$ cat src/rtl/uart_tx_pkg.sv
// uart_tx_pkg: frame state encoding and serial line constants shared by the
// UART transmit controller and its parity helper.
package uart_tx_pkg;

   // state  | meaning
   // IDLE   | line idle high, waiting for Data_Valid
   // START  | driving the start bit (one cycle)
   // DATA   | shifting out data bits LSB-first, cnt selects the bit
   // PARITY | driving the parity bit (only built with UART_TX_PARITY_EN)
   // STOP   | driving the stop bit; a new word may be accepted here
   typedef enum logic [2:0] {
      IDLE   = 3'd0,
      START  = 3'd1,
      DATA   = 3'd2,
      PARITY = 3'd3,
      STOP   = 3'd4
   } tx_state_e;

   localparam logic PAR_EVEN  = 1'b0;
   localparam logic PAR_ODD   = 1'b1;
   localparam logic LINE_IDLE = 1'b1;
   localparam logic START_BIT = 1'b0;
   localparam logic STOP_BIT  = 1'b1;

endpackage

$ cat src/rtl/uart_tx_parity_calc.sv
// uart_tx_parity_calc: combinational parity over the latched word.
// Even parity makes the total count of ones (data + parity) even; odd
// parity makes it odd.
import uart_tx_pkg::*;

module uart_tx_parity_calc #(
   parameter int DATA_WIDTH = 8
) (
   input  logic [DATA_WIDTH-1:0] i_data,
   input  logic                  i_par_typ,
   output logic                  o_parity
);

   logic w_xor;

   assign w_xor    = ^i_data;
   assign o_parity = (i_par_typ == PAR_ODD) ? ~w_xor : w_xor;

endmodule

$ cat src/rtl/uart_tx_ctrl.sv
// uart_tx_ctrl: UART transmit frame sequencer. One serial bit per CLK edge:
// start bit, DATA_WIDTH data bits LSB-first, optional parity, stop bit.
// TX_OUT and Busy are registered from the next state so they show the bit of
// the state entered on each edge.
// Build option: define UART_TX_PARITY_EN to build the parity state, the
// parity XOR tree and the PAR_EN/PAR_TYP latches. Without it those ports
// are ignored and every frame is DATA_WIDTH+2 bits long.
import uart_tx_pkg::*;

module uart_tx_ctrl #(
   parameter int DATA_WIDTH = 8
) (
   input  logic                  CLK,
   input  logic                  RST,
   input  logic [DATA_WIDTH-1:0] P_DATA,
   input  logic                  Data_Valid,
   input  logic                  PAR_EN,
   input  logic                  PAR_TYP,
   output logic                  TX_OUT,
   output logic                  Busy
);

   localparam int CNT_W = (DATA_WIDTH > 1) ? $clog2(DATA_WIDTH) : 1;
   localparam logic [CNT_W-1:0] LAST_CNT = CNT_W'(DATA_WIDTH - 1);

   tx_state_e             r_state;
   logic [CNT_W-1:0]      r_cnt;
   logic [DATA_WIDTH-1:0] r_data;
   logic                  r_tx;
   logic                  r_busy;

   tx_state_e             w_state_nxt;
   logic [CNT_W-1:0]      w_cnt_nxt;
   logic [DATA_WIDTH-1:0] w_data_nxt;
   logic                  w_tx_nxt;
   logic                  w_busy_nxt;
   logic                  w_accept;

`ifdef UART_TX_PARITY_EN
   logic r_par_en;
   logic r_par_typ;
   logic w_par_en_nxt;
   logic w_par_typ_nxt;
   logic w_parity;

   uart_tx_parity_calc #(
      .DATA_WIDTH (DATA_WIDTH)
   ) u_parity (
      .i_data    (r_data),
      .i_par_typ (r_par_typ),
      .o_parity  (w_parity)
   );
`else
   // Parity ports are kept for interface compatibility but have no load.
   logic w_unused_par;
   assign w_unused_par = PAR_EN ^ PAR_TYP;
`endif

   // Next-state, counter, capture and registered-output selection.
   always_comb begin
      w_state_nxt = r_state;
      w_cnt_nxt   = r_cnt;
      w_data_nxt  = r_data;
      w_accept    = 1'b0;
      w_tx_nxt    = LINE_IDLE;
      w_busy_nxt  = 1'b0;
`ifdef UART_TX_PARITY_EN
      w_par_en_nxt  = r_par_en;
      w_par_typ_nxt = r_par_typ;
`endif

      case (r_state)
         IDLE: begin
            if (Data_Valid) begin
               w_accept    = 1'b1;
               w_state_nxt = START;
            end
         end
         START: begin
            w_state_nxt = DATA;
            w_cnt_nxt   = '0;
         end
         DATA: begin
            if (r_cnt == LAST_CNT) begin
               // Clear so the next frame always starts from bit 0.
               w_cnt_nxt = '0;
`ifdef UART_TX_PARITY_EN
               w_state_nxt = r_par_en ? PARITY : STOP;
`else
               w_state_nxt = STOP;
`endif
            end else begin
               w_cnt_nxt = r_cnt + 1'b1;
            end
         end
`ifdef UART_TX_PARITY_EN
         PARITY: begin
            w_state_nxt = STOP;
         end
`endif
         STOP: begin
            if (Data_Valid) begin
               w_accept    = 1'b1;
               w_state_nxt = START;
            end else begin
               w_state_nxt = IDLE;
            end
         end
         default: begin
            w_state_nxt = IDLE;
            w_cnt_nxt   = '0;
         end
      endcase

      if (w_accept) begin
         w_data_nxt = P_DATA;
`ifdef UART_TX_PARITY_EN
         w_par_en_nxt  = PAR_EN;
         w_par_typ_nxt = PAR_TYP;
`endif
      end

      case (w_state_nxt)
         START: begin
            w_tx_nxt   = START_BIT;
            w_busy_nxt = 1'b1;
         end
         DATA: begin
            w_tx_nxt   = w_data_nxt[w_cnt_nxt];
            w_busy_nxt = 1'b1;
         end
`ifdef UART_TX_PARITY_EN
         PARITY: begin
            // Word is unchanged between DATA and PARITY, so r_data is valid.
            w_tx_nxt   = w_parity;
            w_busy_nxt = 1'b1;
         end
`endif
         STOP: begin
            w_tx_nxt   = STOP_BIT;
            w_busy_nxt = 1'b1;
         end
         default: begin
            w_tx_nxt   = LINE_IDLE;
            w_busy_nxt = 1'b0;
         end
      endcase
   end

   // State, counter, latched word and registered line outputs.
   always_ff @(posedge CLK or negedge RST) begin
      if (!RST) begin
         r_state <= IDLE;
         r_cnt   <= '0;
         r_data  <= '0;
         r_tx    <= LINE_IDLE;
         r_busy  <= 1'b0;
      end else begin
         r_state <= w_state_nxt;
         r_cnt   <= w_cnt_nxt;
         r_data  <= w_data_nxt;
         r_tx    <= w_tx_nxt;
         r_busy  <= w_busy_nxt;
      end
   end

`ifdef UART_TX_PARITY_EN
   // Parity configuration captured with the word at acceptance.
   always_ff @(posedge CLK or negedge RST) begin
      if (!RST) begin
         r_par_en  <= 1'b0;
         r_par_typ <= 1'b0;
      end else begin
         r_par_en  <= w_par_en_nxt;
         r_par_typ <= w_par_typ_nxt;
      end
   end
`endif

   assign TX_OUT = r_tx;
   assign Busy   = r_busy;

endmodule

$ cat config.mk
export PLATFORM = ihp-sg13g2
export DESIGN_NAME = uart_tx_ctrl
export DESIGN_NICKNAME = d
export VERILOG_FILES = /design/src/rtl/uart_tx_pkg.sv /design/src/rtl/uart_tx_parity_calc.sv /design/src/rtl/uart_tx_ctrl.sv
export SDC_FILE = /design/constraint.sdc
export NUM_CORES = 1
export LEC_CHECK = 0
export BUFFER_PORTS_ARGS = -buffer_cell sg13g2_buf_2
export CAP_MARGIN = 0
export CORE_UTILIZATION = 35
export CTS_CLUSTER_DIAMETER = 120
export DETAILED_ROUTE_END_ITERATION = 8
export SYNTH_ARGS = -nofsm -noshare
export SYNTH_HDL_FRONTEND = slang
export SYNTH_SLANG_ARGS = --single-unit
$ cat constraint.sdc
create_clock -name CLK -period 1.3 [get_ports CLK]
set_clock_uncertainty 0.2 [all_clocks]
set_input_delay 0.13 -clock CLK [delete_from_list [all_inputs] [get_ports CLK]]
set_output_delay 0.13 -clock CLK [all_outputs]
set_load 0.01 [all_outputs]
$ cat ihp-sg13g2_excerpts/config.mk
# Some lines of ihp-sg13g2/config.mk
# The design's config.mk overrides what is set with ?=.
export DONT_USE_CELLS += \
sg13g2_lgcp_1 \
sg13g2_sighold \
sg13g2_slgcp_1 \
sg13g2_dfrbp_2
export IO_PLACER_V ?= Metal2
export IO_PLACER_H ?= Metal3
export CORE_MARGIN ?= 17.5
export PLACE_DENSITY ?= 0.65
export MIN_ROUTING_LAYER    ?= Metal2
export MAX_ROUTING_LAYER    ?= Metal5
$ cat ihp-sg13g2_excerpts/tech.lef
# Some lines of ihp-sg13g2/lef/sg13g2_tech.lef
LAYER Metal2
  TYPE ROUTING ;
  DIRECTION VERTICAL ;
  PITCH 0.48 ;
  WIDTH 0.20 ;
END Metal2
LAYER Metal3
  TYPE ROUTING ;
  DIRECTION HORIZONTAL ;
  PITCH 0.42 ;
  WIDTH 0.20 ;
END Metal3
LAYER Metal4
  TYPE ROUTING ;
  DIRECTION VERTICAL ;
  PITCH 0.48 ;
  WIDTH 0.20 ;
END Metal4
LAYER Metal5
  TYPE ROUTING ;
  DIRECTION HORIZONTAL ;
  PITCH 0.42 ;
  WIDTH 0.20 ;
END Metal5
# Some lines of ihp-sg13g2/lef/sg13g2_stdcell.lef
SITE CoreSite
  CLASS CORE ;
  SIZE 0.48 BY 3.78 ;
END CoreSite
$ cat ihp-sg13g2_excerpts/setRC.tcl
# Some lines of ihp-sg13g2/setRC.tcl
# Resistance in kohm and capacitance in pF, per um of wire. Final timing uses extracted values instead.
set_layer_rc -layer Metal2 -resistance 2.53519E-03 -capacitance 1.69121E-04
set_layer_rc -layer Metal3 -resistance 1.54329E-03 -capacitance 1.82832E-04
set_layer_rc -layer Metal4 -resistance 6.31424E-04 -capacitance 1.66454E-04
set_layer_rc -layer Metal5 -resistance 6.84051E-04 -capacitance 8.57431E-05
set_wire_rc -signal -resistance 2.07259E-03 -capacitance 1.73072E-04
set_wire_rc -clock -resistance 2.48603E-03 -capacitance 1.44812E-04
$ cat ihp-sg13g2_excerpts/cells.lib
/* Parts of the Liberty data used for synthesis and timing (excerpt, values as in the source).
   Cells: for some kinds of gate, the type with the most instances after synthesis of run 1. Some
   cells of the worst setup path after layout of run 1 are included. Some of that path's arcs have
   their delay table, in full. Where several tables fit an arc's edges, the slowest sets its delay;
   tables that set no delay on this path are left out. The other tables are samples, cut to their
   first index points. Other cells, attributes and tables are omitted. */
/* ihp-sg13g2/lib/sg13g2_stdcell_typ_1p20V_25C.lib */
library (sg13g2_stdcell_typ_1p20V_25C) {
  delay_model : table_lookup;
  capacitive_load_unit (1,pf);
  leakage_power_unit : "1pW";
  time_unit : "1ns";
  voltage_unit : "1V";
  nom_temperature : 25;
  nom_voltage : 1.2;
  operating_conditions (sg13g2_stdcell_typ_1p20V_25C) {
    process : 1;
    temperature : 25;
    voltage : 1.2;
  }
  power_lut_template (POWER_7x7ds1) {
    variable_1 : input_transition_time;
    variable_2 : total_output_net_capacitance;
  }
  lu_table_template (TIMING_DELAY_7x7ds1) {
    variable_1 : input_net_transition;
    variable_2 : total_output_net_capacitance;
  }
  power_lut_template (passive_POWER_7x1ds1) {
    variable_1 : input_transition_time;
  }
  cell (sg13g2_a21oi_1) {
    area : 9.072;
    cell_leakage_power : 114.477;
    pin (Y) {
      direction : "output";
      function : "!((A1*A2)+B1)";
      internal_power () {
        related_pin : "B1";
        rise_power (POWER_7x7ds1) {
          index_1 ("0.0186, 0.0966");
          index_2 ("0.001, 0.0234");
          values ( \
            "0.00220478, 0.00264468", \
            "0.00214634, 0.00240001" \
          );
        }
      }
    }
    pin (A1) {
      direction : "input";
      capacitance : 0.00301392;
    }
    pin (A2) {
      direction : "input";
      capacitance : 0.00304949;
    }
    pin (B1) {
      direction : "input";
      capacitance : 0.00287829;
    }
  }
  cell (sg13g2_a22oi_1) {
    area : 10.8486;
    pin (Y) {
      direction : "output";
      function : "!((A1*A2)+(B1*B2))";
      timing () {
        related_pin : "B1";
        timing_sense : negative_unate;
        timing_type : combinational;
        when : "(A1 * !A2)";
        cell_rise (TIMING_DELAY_7x7ds1) {
          index_1 ("0.0186, 0.0966, 0.174, 0.3294, 0.6408, 1.263, 2.5074");
          index_2 ("0.001, 0.0234, 0.039, 0.0648, 0.108, 0.18, 0.3");
          values ( \
            "0.0570122, 0.189285, 0.279486, 0.428416, 0.677611, 1.09264, 1.78424", \
            "0.0875936, 0.225227, 0.315707, 0.46484, 0.714441, 1.12967, 1.82213", \
            "0.108453, 0.259634, 0.350844, 0.499918, 0.749359, 1.16515, 1.85599", \
            "0.1374, 0.321113, 0.41991, 0.572738, 0.822456, 1.23777, 1.92887", \
            "0.176961, 0.416226, 0.535882, 0.70812, 0.969771, 1.38781, 2.07851", \
            "0.227735, 0.547114, 0.701041, 0.916426, 1.22169, 1.67299, 2.37297", \
            "0.292571, 0.718108, 0.926576, 1.20906, 1.60081, 2.14383, 2.92616" \
          );
        }
      }
    }
    pin (A1) {
      direction : "input";
      capacitance : 0.00310361;
    }
    pin (A2) {
      direction : "input";
      capacitance : 0.00309569;
    }
    pin (B1) {
      direction : "input";
      capacitance : 0.00303787;
    }
    pin (B2) {
      direction : "input";
      capacitance : 0.00301539;
    }
  }
  cell (sg13g2_dfrbpq_1) {
    area : 48.9888;
    cell_leakage_power : 510.516;
    pin (Q) {
      direction : "output";
      function : "IQ";
    }
    pin (CLK) {
      direction : "input";
      capacitance : 0.00276968;
      internal_power () {
        rise_power (passive_POWER_7x1ds1) {
          index_1 ("0.0186, 0.0966, 0.174");
          values ( \
            "0.0110468, 0.0106605, 0.0106869" \
          );
        }
      }
    }
    pin (D) {
      direction : "input";
      capacitance : 0.00141962;
    }
    pin (RESET_B) {
      direction : "input";
      capacitance : 0.00508666;
    }
    ff (IQ,IQN) {
      clear : "RESET_B'";
      clocked_on : "CLK";
      next_state : "D";
    }
  }
  cell (sg13g2_inv_1) {
    area : 5.4432;
    cell_leakage_power : 63.0032;
    pin (Y) {
      direction : "output";
      function : "!(A)";
    }
    pin (A) {
      direction : "input";
      capacitance : 0.00286745;
    }
  }
  cell (sg13g2_nand2_1) {
    area : 7.2576;
    cell_leakage_power : 81.2456;
    pin (Y) {
      direction : "output";
      function : "!(A*B)";
    }
    pin (A) {
      direction : "input";
      capacitance : 0.00288593;
    }
    pin (B) {
      direction : "input";
      capacitance : 0.00297812;
    }
  }
  cell (sg13g2_nor2b_2) {
    area : 12.7008;
    pin (Y) {
      direction : "output";
      function : "!(A+!B_N)";
      timing () {
        related_pin : "A";
        timing_sense : negative_unate;
        timing_type : combinational;
        cell_fall (TIMING_DELAY_7x7ds1) {
          index_1 ("0.0186, 0.0966, 0.174, 0.3294, 0.6408, 1.263, 2.5074");
          index_2 ("0.001, 0.0468, 0.078, 0.1296, 0.216, 0.36, 0.6");
          values ( \
            "0.0200522, 0.0762119, 0.112291, 0.171912, 0.271965, 0.438044, 0.715133", \
            "0.0392955, 0.122412, 0.161426, 0.222074, 0.321781, 0.488043, 0.765435", \
            "0.0494213, 0.157155, 0.202748, 0.268606, 0.370846, 0.537196, 0.814311", \
            "0.06187, 0.209249, 0.267419, 0.347226, 0.46118, 0.633665, 0.911071", \
            "0.0779327, 0.285803, 0.365152, 0.469308, 0.611523, 0.81034, 1.10478", \
            "0.0969394, 0.391791, 0.504998, 0.648573, 0.839886, 1.09313, 1.44283", \
            "0.116019, 0.526807, 0.692118, 0.90115, 1.1668, 1.51546, 1.96978" \
          );
        }
      }
    }
    pin (A) {
      direction : "input";
      capacitance : 0.00567165;
    }
    pin (B_N) {
      direction : "input";
      capacitance : 0.00268047;
    }
  }
  cell (sg13g2_o21ai_1) {
    area : 9.072;
    cell_leakage_power : 126.64;
    pin (Y) {
      direction : "output";
      function : "!((A1+A2)*B1)";
    }
    pin (A1) {
      direction : "input";
      capacitance : 0.00337155;
    }
    pin (A2) {
      direction : "input";
      capacitance : 0.0033406;
    }
    pin (B1) {
      direction : "input";
      capacitance : 0.00320963;
    }
  }
}
---- Use of the excerpt's cells after synthesis of run 1 ----
cells by type
  cell type                      count  area of all instances (sq um)
  dfrbpq_1                       16     783.8
  a21oi_1                        9      81.6
  o21ai_1                        9      81.6
  inv_1                          8      43.5
  nand2_1                        7      50.8
  a22oi_1                        2      21.7
  nor2b_2                        1      12.7
  types not in the excerpt (22)  47     600.6
  total                          99     1676.4

---- Cell delays on the worst setup path of the routed design of run 1 ----
Extracted parasitics: loads include the wires, and delays are computed at the effective capacitance, not at the whole load.
launch
  kind .................................... register to register
  clock arrival at the launching flip-flop .. 0.1843 ns
arcs
  cell type  pins      edges         wire delay to the input (ns)  input transition (ns)  load (pF)  arc delay (ns)  output arrival (ns)
  dfrbpq_2   CLK -> Q  rise -> rise  0.0000                        0.0450                 0.0172     0.2054          0.3897
  buf_8      A -> X    rise -> rise  0.0004                        0.0476                 0.0138     0.0749          0.4650
  nor2b_2    A -> Y    rise -> fall  0.0003                        0.0217                 0.0050     0.0258          0.4910
  a22oi_1    B1 -> Y   fall -> rise  0.0000                        0.0261                 0.0078     0.1001          0.5912
  buf_2      A -> X    rise -> rise  0.0001                        0.1020                 0.0308     0.1414          0.7326
  a221oi_1   B1 -> Y   rise -> fall  0.0003                        0.0735                 0.0070     0.0955          0.8285
  o21ai_1    A1 -> Y   fall -> rise  0.0001                        0.0931                 0.0043     0.1180          0.9465
  and4_1     B -> X    rise -> rise  0.0000                        0.0826                 0.0067     0.1730          1.1196
  a21oi_2    A2 -> Y   rise -> fall  0.0000                        0.0522                 0.0045     0.0606          1.1803
end of the path
  data arrival time ....................... 1.1803 ns
  data required time ...................... 1.1648 ns
  setup slack ............................. -0.0155 ns

==> results of run 1 <==
## area by class of cell
cell class	instances	area, um^2
Clock buffer	5	45.36
Fill cell	281	2288
Inverter	8	43.55
Multi-Input combinational cell	69	740.3
Sequential cell	16	789.3
Timing Repair Buffer	52	504.4
## kinds of logic (layout without fill, tap and decap cells)
logic type / after synthesis / count (layout)
flops: 16 / 16
compound gates: 27 / 27
buf+inv: 14 / 65
simple gates: 39 / 39
mux: 3 / 3
## layout by cell type, fill, tap and decap left out, types with 4 or more instances in the layout
master,netlist,final
and4_1,5,5
dfrbpq_1,16,13
nand3_1,5,5
a21oi_1,9,8
buf_1,1,26
a221oi_1,4,4
nand2b_1,4,4
dlygate4sd3_1,0,9
inv_1,8,8
o21ai_1,9,9
nand2_1,7,6
buf_2,1,21
## cell usage after synthesis
master / n / area, um^2
buf_16: 1 / 45.36
nand3_1: 5 / 45.36
buf_1: 1 / 7.258
buf_4: 1 / 14.52
and3_1: 1 / 12.70
nor4_1: 1 / 10.89
nor2_2: 1 / 10.89
nand2_1: 7 / 50.80
a21o_1: 3 / 38.10
and4_1: 5 / 72.58
dfrbpq_1: 16 / 783.8
nor2b_2: 1 / 12.70
nand2_2: 1 / 10.89
buf_8: 2 / 47.17
nor2b_1: 2 / 18.14
nor2_1: 3 / 21.77
nand2b_1: 4 / 36.29
nand4_1: 1 / 10.89
a22oi_1: 2 / 21.70
and2_1: 1 / 9.072
buf_2: 1 / 9.072
mux2_1: 3 / 54.43
nor3_1: 3 / 27.22
inv_1: 8 / 43.55
o21ai_1: 9 / 81.65
or3_1: 2 / 25.40
nand2b_2: 1 / 14.52
a21oi_1: 9 / 81.65
a221oi_1: 4 / 58.06
## metal layers
metal   vias to the layer above  wire length (um)  GRT usage
Metal1                      466                 -          -
Metal2                      398              1681     0.1253
Metal3                       33              1362    0.07203
Metal4                        2               126          0
Metal5                        -                13          0
## worst max-delay path, delay by kind of cell (launching register included)
family,cells,cell delay (ns)
and+or+nand+nor,2,0.20
DFF,1,0.21
buffers and inverters,2,0.21
AOI/OAI and AO/OA,4,0.38
## state kept, by name, summed over array words and instances (netlist names)
register	count
Busy	1
TX_OUT	1
r_cnt	3
r_data	8
r_state	3
## power by group through the flow
stage | combinational (mW) | clock (mW) | sequential (mW)
2_1_floorplan | 0.643 | 0 | 1.05
3_3_place_gp | 0.776 | 0 | 1.04
3_5_place_dp | 0.815 | 0 | 1.05
4_1_cts | 0.851 | 0.186 | 1.04
5_1_grt | 1.02 | 0.209 | 1.07
6_report | 0.895 | 0.178 | 1.05
## path summary, 6_finish.rpt
path / startpoint / to / slack (ns) / cells past startpoint
min in group asynchronous: RST / r_data[3] / 0.28 / 2
hold reg to reg: r_data[3] / r_data[3] / 0.11 / 2
max in group asynchronous: RST / r_state[1] / 0.35 / 3
setup reg to reg: r_state[2] / TX_OUT / -0.02 / 8
hold / removal: Data_Valid / r_data[3] / 0.04 / 4
setup / recovery: r_state[2] / TX_OUT / -0.02 / 8
## what timing repair did
item / CTS / global route
setup buffers: 4 / 1
gates resized for setup: 2 / 9
hold endpoints to repair: 9 / 0
pin swaps: 3 / 7
setup endpoints to repair: 1 / 3
hold buffers: 9 / 0
==> summary.md, run 1 <==
| Metric | Value |
|---|---|
| Core Util, Final | `0.4813` |
| Hold Crit Class | `input port to register` |
| Vias | `899` |
| Total CTS buffers | `5` |
| Pre-antenna DRT Iters | `4` |
| Cells after DPL | `131` |
| Status | `complete, but fails checks` |
| Largest incremental delay on the critical path | `0.21 ns` |
| DIE WIDTH | `104.2 um` |
| CTS tree | `built` |
| IO Count | `15` |
| Vias in the first global route | `935` |
| Final setup violation count | `1` |
| First-pass GRT wire length | `5.450 mm` |
| CTS Buffer Depth | `2` |
| Maximum vdd ir drop | `7.689 mV` |
| Count of input and output buffers | `12` |
| Worst setup SP type | `register` |
| Ys Warns | `1` |
| XOR/XNOR Fraction of Synth Area | `0` |
| Number of DRC markers in iteration 0 | `72` |
| WL final | `3.184 mm` |
| Finished Layout Cells | `150` |
| Clk pin slew, worst setup/hold paths | `0.05 ns` |
| Slew HR | `0.9175` |
| Total clock sinks | `16` |
| Crit Path Max Fanout | `7` |
| Unique cell type count in the Yosys netlist | `29` |
| Initial core utilization | `0.3801` |
| Max-cap violations | `0` |
| Antenna Nets Post-Route | `0` |
| Total GRT Usage | `0.04763` |
| Worst Tran Pin Value | `0.2069 ns` |
| HPWL after DPL | `2.445 mm` |
| RSZ-0062 raised after global routing | `yes` |
| Placer congestion estimate | `0.5040` |
| Root Buffer | `buf_2` |
| Mapped cell area | `1677 um^2` |
| WP data required | `1.16 ns` |
| Synthesized area per cell | `16.93 um^2` |
| P_leak | `151.8 nW` |
| Compound-gate portion of the synthesized area | `0.1677` |
| Place WS | `-0.04071 ns` |
| F_max | `0.7602 GHz` |
| Finished Cell Area | `2123 um^2` |
| Placed cell area | `1853 um^2` |
| Reg power frac | `0.494` |
| Element type at the critical path end | `register` |
| Overall power | `2.119 mW` |
| Diode count | `0` |
| Max-slew violations | `0` |
| Cell count after synthesis | `99` |
| Total negative setup slack | `-0.01552 ns` |
| Period utilization | `1.012` |
| Post-DR wirelength/cell | `21.23 um` |
| Critical Path AT | `1.18 ns` |
| Final WS setup | `-0.01552 ns` |
| Net Switching | `629.6 uW` |
| Core ar. | `4411 um^2` |
| H-tree depth | `2` |
| Main combinational cell family by area after synthesis | `simple AND/OR/NAND/NOR gates` |
| Seq/Total Area, Yosys | `0.4676` |
| Gr ovfl total | `0` |
| Number of cell rows | `17` |
| Combinational power share | `0.422` |
| Initial antenna violation count | `0` |
| Register bit count reported by yosys | `16` |
| Count of final hold-check violations | `0` |
| DRC viols | `0` |
| Pin count of the biggest net entering global routing | `9` |
| Max-fanout violation count | `0` |
| Avg Vias per Cell | `5.993` |
| Mux contribution to synthesized area | `0.03247` |
| Clock share of power | `0.084` |
| Layout cell share with drive strength beyond 1 | `0.2200` |
| Clk Latency, worst-skew pair | `0.19 ns` |
| Die ar. | `10860 um^2` |
| Pint | `1.490 mW` |
| Final nets | `165` |
| Switching Share | `0.2971` |
| Violated checks | `negative setup slack` |
| Worst path cell trace | `buf_8 -> nor2b_2 -> a22oi_1 -> buf_2 -> a221oi_1 -> o21ai_1 -> and4_1 -> a21oi_2` |
| Tap cells | `0` |
| Area growth syn-to-layout | `26.62%` |
| Fin Hold WS | `0.03977 ns` |
| Syn Nets | `112` |
| Crit path time final | `1.316 ns` |
| Chip height | `104.2 um` |
| PwrDens | `998.4 nW/um^2` |
| Simple-gate share of the synthesized area | `0.2327` |
| CP max-delay cell | `dfrbpq_2` |
| Crit path kind | `register to register` |
(Power assumes the default switching activity.)
==> run 2: changes to the inputs <==
--- a/config.mk
+++ b/config.mk
@@ -10,6 +10,8 @@
 export CORE_UTILIZATION = 35
 export CTS_CLUSTER_DIAMETER = 120
 export DETAILED_ROUTE_END_ITERATION = 8
+export MAX_ROUTING_LAYER = Metal4
 export SYNTH_ARGS = -nofsm -noshare
 export SYNTH_HDL_FRONTEND = slang
+export SYNTH_HIERARCHICAL = 1
 export SYNTH_SLANG_ARGS = --single-unit
==> summary.md, run 2 <==
| Metric | Value |
|---|---|
| Post-synth top area cell | `dfrbpq_1` |
| Diode count | `0 (unchanged)` |
| Worst Tran Pin Value | `0.2064 ns (-0.0004566 ns)` |
| HPWL after DPL | `2.445 mm (unchanged)` |
| Total negative setup slack | `-0.01339 ns (+0.002131 ns)` |
| Max-fanout violation count | `0 (unchanged)` |
| Max FFs per register | `8 (unchanged)` |
| Worst path cell trace | `buf_8 -> nor2b_2 -> a22oi_1 -> buf_2 -> a221oi_1 -> o21ai_1 -> and4_1 -> a21oi_2` |
| Finished Cell Area | `2123 um^2 (unchanged)` |
| Avg Vias per Cell | `5.947 (-0.78%)` |
| DR WL Metal3 | `1.403 mm (+3.0%)` |
| Synthesized area per cell | `16.93 um^2 (unchanged)` |
| Syn Nets | `112 (unchanged)` |
| Count of final hold-check violations | `0 (unchanged)` |
| Crit path time final | `1.313 ns (-0.002131 ns)` |
| Vias | `892 (-0.78%)` |
| Largest Register | `r_data` |
| Clk Latency, worst-skew pair | `0.18 ns (about the same)` |
| Unique cell type count in the Yosys netlist | `29 (unchanged)` |
| WL final | `3.165 mm (-0.60%)` |
| Most common cell after layout, fill and taps aside | `buf_1` |
| Largest registers | `r_data x8, r_cnt x3, r_state x3` |
| Share of Yosys cell area claimed by the top area cell type | `0.4676 (unchanged)` |
| Element type at the critical path end | `register` |
| Cell count after synthesis | `99 (unchanged)` |
| Clock share of power | `0.083 (about the same)` |
| Total CTS buffers | `5 (unchanged)` |
| Sum of routed wire segments on Metal2 | `1.643 mm (-2.3%)` |
| CP max-delay cell | `dfrbpq_2` |
| Net Switching | `627.9 uW (-0.27%)` |
| CTS Buffer Depth | `2 (unchanged)` |
| Overall power | `2.118 mW (about the same)` |
| Mapped cell area | `1677 um^2 (unchanged)` |
| Ys Warns | `3 (+2)` |
| Max-cap violations | `0 (unchanged)` |
| Final nets | `165 (unchanged)` |
| Vias in the first global route | `938 (+0.32%)` |
| Period utilization | `1.010 (-0.001639)` |
| Maximum vdd ir drop | `7.705 mV (+0.21%)` |
| Violated checks | `negative setup slack` |
| RSZ-0062 raised after global routing | `yes` |
| PwrDens | `997.6 nW/um^2 (about the same)` |
| Root Buffer | `buf_2` |
| Total GRT Usage | `0.06642 (+0.01880)` |
| Seq/Total Area, Yosys | `0.4676 (unchanged)` |
| Register bit count reported by yosys | `16 (unchanged)` |
| Most frequent cells after synthesis | `16 x dfrbpq_1, 9 x a21oi_1, 9 x o21ai_1` |
| Max-slew violations | `0 (unchanged)` |
| Post-DR wirelength/cell | `21.10 um (-0.60%)` |
| DIE WIDTH | `104.2 um (unchanged)` |
| Most used flip-flop cell after synthesis | `dfrbpq_1` |
| Final setup violation count | `1 (unchanged)` |
| Pin count of the biggest net entering global routing | `9 (unchanged)` |
| Worst setup SP type | `register` |
| Largest incremental delay on the critical path | `0.21 ns (about the same)` |
| Initial antenna violation count | `0 (unchanged)` |
| Die ar. | `10860 um^2 (unchanged)` |
| Bufs and invs on worst path | `2 (unchanged)` |
| Placer congestion estimate | `0.6225 (+24%)` |
| Pint | `1.490 mW (about the same)` |
| Final WS setup | `-0.01339 ns (+0.002131 ns)` |
| DRC viols | `0 (unchanged)` |
| Number of DRC markers in iteration 0 | `79 (+9.7%)` |
| Count leader, synth | `dfrbpq_1` |
| Layout cell share with drive strength beyond 1 | `0.2200 (unchanged)` |
| Total clock sinks | `16 (unchanged)` |
| Finished Layout Cells | `150 (unchanged)` |
| Antenna Nets Post-Route | `0 (unchanged)` |
| Slew HR | `0.9177 (about the same)` |
| Number of cell rows | `17 (unchanged)` |
| First-pass GRT wire length | `5.472 mm (+0.40%)` |
| Reg power frac | `0.494 (about the same)` |
| Chip height | `104.2 um (unchanged)` |
| Crit Path Max Fanout | `7 (unchanged)` |
| IO Count | `15 (unchanged)` |
| Hold Crit Class | `input port to register` |
| Initial core utilization | `0.3801 (unchanged)` |
| Crit path kind | `register to register` |
| P_leak | `151.8 nW (unchanged)` |
| Clk pin slew, worst setup/hold paths | `0.05 ns (about the same)` |
| Gr ovfl total | `0 (unchanged)` |
| Switching Share | `0.2965 (-0.0005765)` |
| Cells after DPL | `131 (unchanged)` |
| Commonest non-fill, non-tap cells in the layout | `26 x buf_1, 21 x buf_2, 13 x dfrbpq_1` |
| Core ar. | `4411 um^2 (unchanged)` |
| F_max | `0.7614 GHz (+0.16%)` |
| WL Metal4 | `118 um (-6.3%)` |
| Combinational power share | `0.422 (about the same)` |
| Most area-consuming cells after synthesis | `dfrbpq_1 47%, a21oi_1 4.9%, o21ai_1 4.9%, and4_1 4.3%, a221oi_1 3.5%` |
| Area growth syn-to-layout | `26.62% (unchanged)` |
| WP data required | `1.16 ns (about the same)` |
| Critical Path AT | `1.18 ns (about the same)` |
| CP top delay family | `compound AO/OA/AOI/OAI gates` |
| Pre-antenna DRT Iters | `4 (unchanged)` |
| Count of input and output buffers | `12 (unchanged)` |
| Tap cells | `0 (unchanged)` |
| H-tree depth | `2 (unchanged)` |
| Placed cell area | `1853 um^2 (unchanged)` |
| Status | `complete, but fails checks` |
| CTS tree | `built` |
-- run 2: metrics by stage --
stage	worst slack, ns	hold WS (ns)	utilization
2_1_floorplan	0.03205	0.02701	-
3_3_place_gp	0.005816	0.09499	0.4200
3_5_place_dp	-0.04071	0.09620	0.4200
4_1_cts	-0.01135	0.02710	0.4714
5_1_grt	-0.1071	0.03735	0.4813
6_report	-0.01339	0.04436	0.4813
-- run 2: power groups by stage --
stage	Combinational (mW)	Sequential [mW]	Clock [mW]
after detailed placement	0.815	1.05	0
final	0.894	1.05	0.177
after CTS	0.851	1.04	0.186
after global routing	1.02	1.07	0.209
after global placement	0.776	1.04	0
after floorplan	0.643	1.05	0
-- run 2: kinds of logic (layout without fill, tap and decap cells) --
group,count (synthesis),count (layout),share of synthesized area
AOI/OAI and AO/OA,27,27,0.1677
buffers and inverters,14,65,0.09957
and+or+nand+nor,39,39,0.2327
DFF,16,16,0.4676
muxes,3,3,0.03247
-- run 2: routing by layer --
metal,vias up,part of all wire,GRT usage
Metal4,0,0.037,0
Metal1,467,-,-
Metal2,401,0.52,0.1253
Metal5,-,0,-
Metal3,24,0.44,0.07203
-- run 2: worst min-delay path, delay by kind of cell --
kind                   cells  cell delay [ns]
AOI/OAI and AO/OA          1             0.08
buffers and inverters      1             0.06
and+or+nand+nor            2             0.09
-- run 2: cell type report --
class / instances / area, um^2
clock buffers: 5 / 45.36
fillers: 281 / 2288
inverters: 8 / 43.55
multi-input cells: 69 / 740.3
flip-flops and latches: 16 / 789.3
repair buffers: 52 / 504.4
-- run 2: path summary, 6_finish.rpt --
kind,start,endpoint,slack (ns),cells past startpoint
setup / recovery,r_state[2],TX_OUT,-0.01,8
hold / removal,Data_Valid,r_data[3],0.04,4
setup reg to reg,r_state[2],TX_OUT,-0.01,8
hold reg to reg,r_data[3],r_data[3],0.11,2
max in group asynchronous,RST,r_state[1],0.35,3
min in group asynchronous,RST,r_data[3],0.28,2
-- run 2: what timing repair did --
action	4_1_cts	5_1_grt
pin swaps	3	7
endpoints found under the setup margin	1	3
setup buffers	4	1
hold endpoints to repair	9	0
resized for setup	2	9
hold buffers	9	0
==> run 3: changes to the inputs <==
--- a/config.mk
+++ b/config.mk
@@ -5,6 +5,7 @@
 export SDC_FILE = /design/constraint.sdc
 export NUM_CORES = 1
 export LEC_CHECK = 0
+export ABC_AREA = 1
 export BUFFER_PORTS_ARGS = -buffer_cell sg13g2_buf_2
 export CAP_MARGIN = 0
 export CORE_UTILIZATION = 35
==> summary.md, run 3 <==
| Metric | Value |
|---|---|
| Diode count | `0 (unchanged)` |
| Period utilization | `0.9948 (-0.01547)` |
| WP depth | `10 (+2)` |
| Layout cell share with drive strength beyond 1 | `0.2520 (+0.03203)` |
| Initial core utilization | `0.3654 (-0.01471)` |
| Mapped cell area | `1379 um^2 (-18%)` |
| Max-slew violations | `0 (unchanged)` |
| Clk Latency, worst-skew pair | `0.18 ns (about the same)` |
| Antenna Nets Post-Route | `0 (unchanged)` |
| Worst setup SP type | `register` |
| Initial antenna violation count | `0 (unchanged)` |
| Share of Yosys cell area claimed by the top area cell type | `0.5684 (+0.1009)` |
| Crit Path Max Fanout | `5 (-2)` |
| Avg Vias per Cell | `5.260 (-12%)` |
| Vias in the first global route | `661 (-30%)` |
| CP max-delay cell | `dfrbpq_2` |
| Count of final hold-check violations | `1 (+1)` |
| P_leak | `137.2 nW (-9.6%)` |
| Chip height | `97.77 um (-6.2%)` |
| Total clock sinks | `16 (unchanged)` |
| Max-cap violations | `0 (unchanged)` |
| Root Buffer | `buf_2` |
| CTS Buffer Depth | `2 (unchanged)` |
| Final setup violation count | `0 (-1)` |
| Most common cell after layout, fill and taps aside | `buf_2` |
| CP top delay family | `simple AND/OR/NAND/NOR gates` |
| Post-synth top area cell | `dfrbpq_1` |
| Number of DRC markers in iteration 0 | `51 (-35%)` |
| Seq/Total Area, Yosys | `0.5684 (+0.1009)` |
| Most area-consuming cells after synthesis | `dfrbpq_1 57%, nand2_1 7.4%, nand2b_1 7.2%, nand3_1 6.6%, inv_1 5.5%` |
| Worst Tran Pin Value | `0.2370 ns (+0.03062 ns)` |
| Cell count after synthesis | `87 (-12%)` |
| RSZ-0062 raised after global routing | `yes` |
| Crit path kind | `register to register` |
| Unique cell type count in the Yosys netlist | `17 (-41%)` |
| Largest registers | `r_data x8, r_cnt x3, r_state x3` |
| Max-fanout violation count | `0 (unchanged)` |
| HPWL after DPL | `1.723 mm (-30%)` |
| PwrDens | `1042 nW/um^2 (+4.5%)` |
| Finished Layout Cells | `123 (-18%)` |
| First-pass GRT wire length | `3.873 mm (-29%)` |
| Post-DR wirelength/cell | `18.11 um (-14%)` |
| Core Util, Final | `0.4644 (-0.01686)` |
| Die ar. | `9559 um^2 (-12%)` |
| IO Count | `15 (unchanged)` |
| Synthesized area per cell | `15.85 um^2 (-6.4%)` |
| WL final | `2.227 mm (-30%)` |
| DIE WIDTH | `97.77 um (-6.2%)` |
| Most frequent cells after synthesis | `16 x dfrbpq_1, 14 x inv_1, 14 x nand2_1` |
| Ys Warns | `3 (unchanged)` |
| Critical Path AT | `1.16 ns (-0.02 ns)` |
| Largest incremental delay on the critical path | `0.20 ns (about the same)` |
| Area growth syn-to-layout | `27.11%` |
| Placer congestion estimate | `0.5878 (-5.6%)` |
| Syn Nets | `100 (-11%)` |
| Bufs and invs on worst path | `1 (-1)` |
| DRC viols | `0 (unchanged)` |
| Count of input and output buffers | `12 (unchanged)` |
| Worst r2r path cells | `10 (+2)` |
| Worst path cell trace | `nor2_2 -> nand2_2 -> buf_4 -> o21ai_1 -> nand2_1 -> nand3_1 -> nand3_1 -> nand2_1 -> nor2b_1 -> nor2b_1` |
| Total GRT Usage | `0.05351 (-0.01291)` |
| Slew HR | `0.9055 (-0.01221)` |
| CTS tree | `built` |
| Crit path time final | `1.293 ns (-0.02011 ns)` |
| Pre-antenna DRT Iters | `4 (unchanged)` |
| Violated checks | `negative hold slack` |
| Vias | `647 (-27%)` |
| Pin count of the biggest net entering global routing | `9 (unchanged)` |
| H-tree depth | `2 (unchanged)` |
| Maximum vdd ir drop | `7.987 mV (+3.7%)` |
| Largest Register | `r_data` |
| Final nets | `138 (-16%)` |
| Fin Hold WS | `-0.005171 ns (-0.04953 ns)` |
| Number of cell rows | `16 (-1)` |
| WHS Path Cells | `4 (unchanged)` |
| Cells after DPL | `110 (-16%)` |
| Status | `complete, but fails checks` |
| WP data required | `1.16 ns (about the same)` |
| Most used flip-flop cell after synthesis | `dfrbpq_1` |
| Tap cells | `0 (unchanged)` |
| Count leader, synth | `dfrbpq_1` |
| Clk pin slew, worst setup/hold paths | `0.05 ns (about the same)` |
| Element type at the critical path end | `register` |
| Register bit count reported by yosys | `16 (unchanged)` |
| Total CTS buffers | `5 (unchanged)` |
| F_max | `0.7732 GHz (+1.6%)` |
| Max FFs per register | `8 (unchanged)` |
| Core ar. | `3774 um^2 (-14%)` |
| Hold Crit Class | `input port to register` |
| Commonest non-fill, non-tap cells in the layout | `19 x buf_2, 14 x dfrbpq_1, 13 x nand2_1, 13 x inv_1, 11 x nand2b_1` |
| Gr ovfl total | `0 (unchanged)` |
-- run 3: power breakdown --
| part | switching [mW] | internal [mW] | total, mW |
|---|---|---|---|
| clock | 0.0980 | 0.0758 | 0.174 |
| combinational | 0.333 | 0.305 | 0.638 |
| sequential | 0.0580 | 0.956 | 1.01 |
| total | 0.489 | 1.34 | 1.83 |
-- run 3: path summary, 6_finish.rpt --
check	slack (ns)	start	to
max	0.007	r_state[0]	TX_OUT
min	-0.005	P_DATA[1]	r_data[1]
max reg2reg	0.007	r_state[0]	TX_OUT
min reg2reg	0.14	r_state[2]	r_state[1]
max in group asynchronous	0.69	RST	r_data[7]
min in group asynchronous	0.16	RST	TX_OUT
-- run 3: cell families after synthesis --
kind of cell    after synthesis  share of synthesized area
flops                        16                     0.5684
buf+inv                      16                    0.07369
simple gates                 44                     0.2803
compound gates               10                    0.06708
xor+xnor                      1                    0.01053
-- run 3: layer usage --
| metal | track usage | up-vias | routed length [um] |
|---|---|---|---|
| Metal1 | - | 358 | - |
| Metal5 | - | - | 0 |
| Metal2 | 0.1074 | 275 | 1327 |
| Metal4 | 0 | 0 | 61 |
| Metal3 | 0.05325 | 14 | 839 |
-- run 3: repair_timing --
action | in CTS | in global routing
endpoints found under the setup margin | 1 | 1
setup buffers | 2 | 0
gates cloned | 0 | 0
resized for setup | 2 | 3
endpoints found under the hold margin | 6 | 0
pin swaps | 4 | 2
hold buffers | 6 | 0
-- run 3: layout make-up --
| class | count | area (um^2) |
|---|---|---|
| Fill cell | 230 | 2021 |
| Multi-Input combinational cell | 55 | 497.1 |
| Clock buffer | 5 | 45.36 |
| Timing Repair Buffer | 32 | 333.9 |
| Sequential cell | 16 | 787.5 |
| Inverter | 15 | 88.91 |
-- run 3: worst min-delay path, stage by stage --
cell	delay, ns
buf_2	0.06
nand2b_1	0.09
nand2_2	0.04
inv_1	0.03
-- run 3: metrics by stage --
| stage | cell area (um^2) | hold WS [ns] | setup WS [ns] | power, mW | setup TNS [ns] |
|---|---|---|---|---|---|
| after floorplan | 1379 | 0.02701 | 0.09824 | 1.416 | 0 |
| after global placement | 1582 | 0.1366 | 0.001639 | 1.581 | 0 |
| after detailed placement | 1582 | 0.1343 | -0.03116 | 1.607 | -0.03116 |
| after CTS | 1745 | 0.0005060 | 0.004074 | 1.828 | 0 |
| after global routing | 1753 | 0.01312 | -0.1109 | 1.948 | -0.1109 |
| final | 1753 | -0.005171 | 0.006721 | 1.826 | 0 |
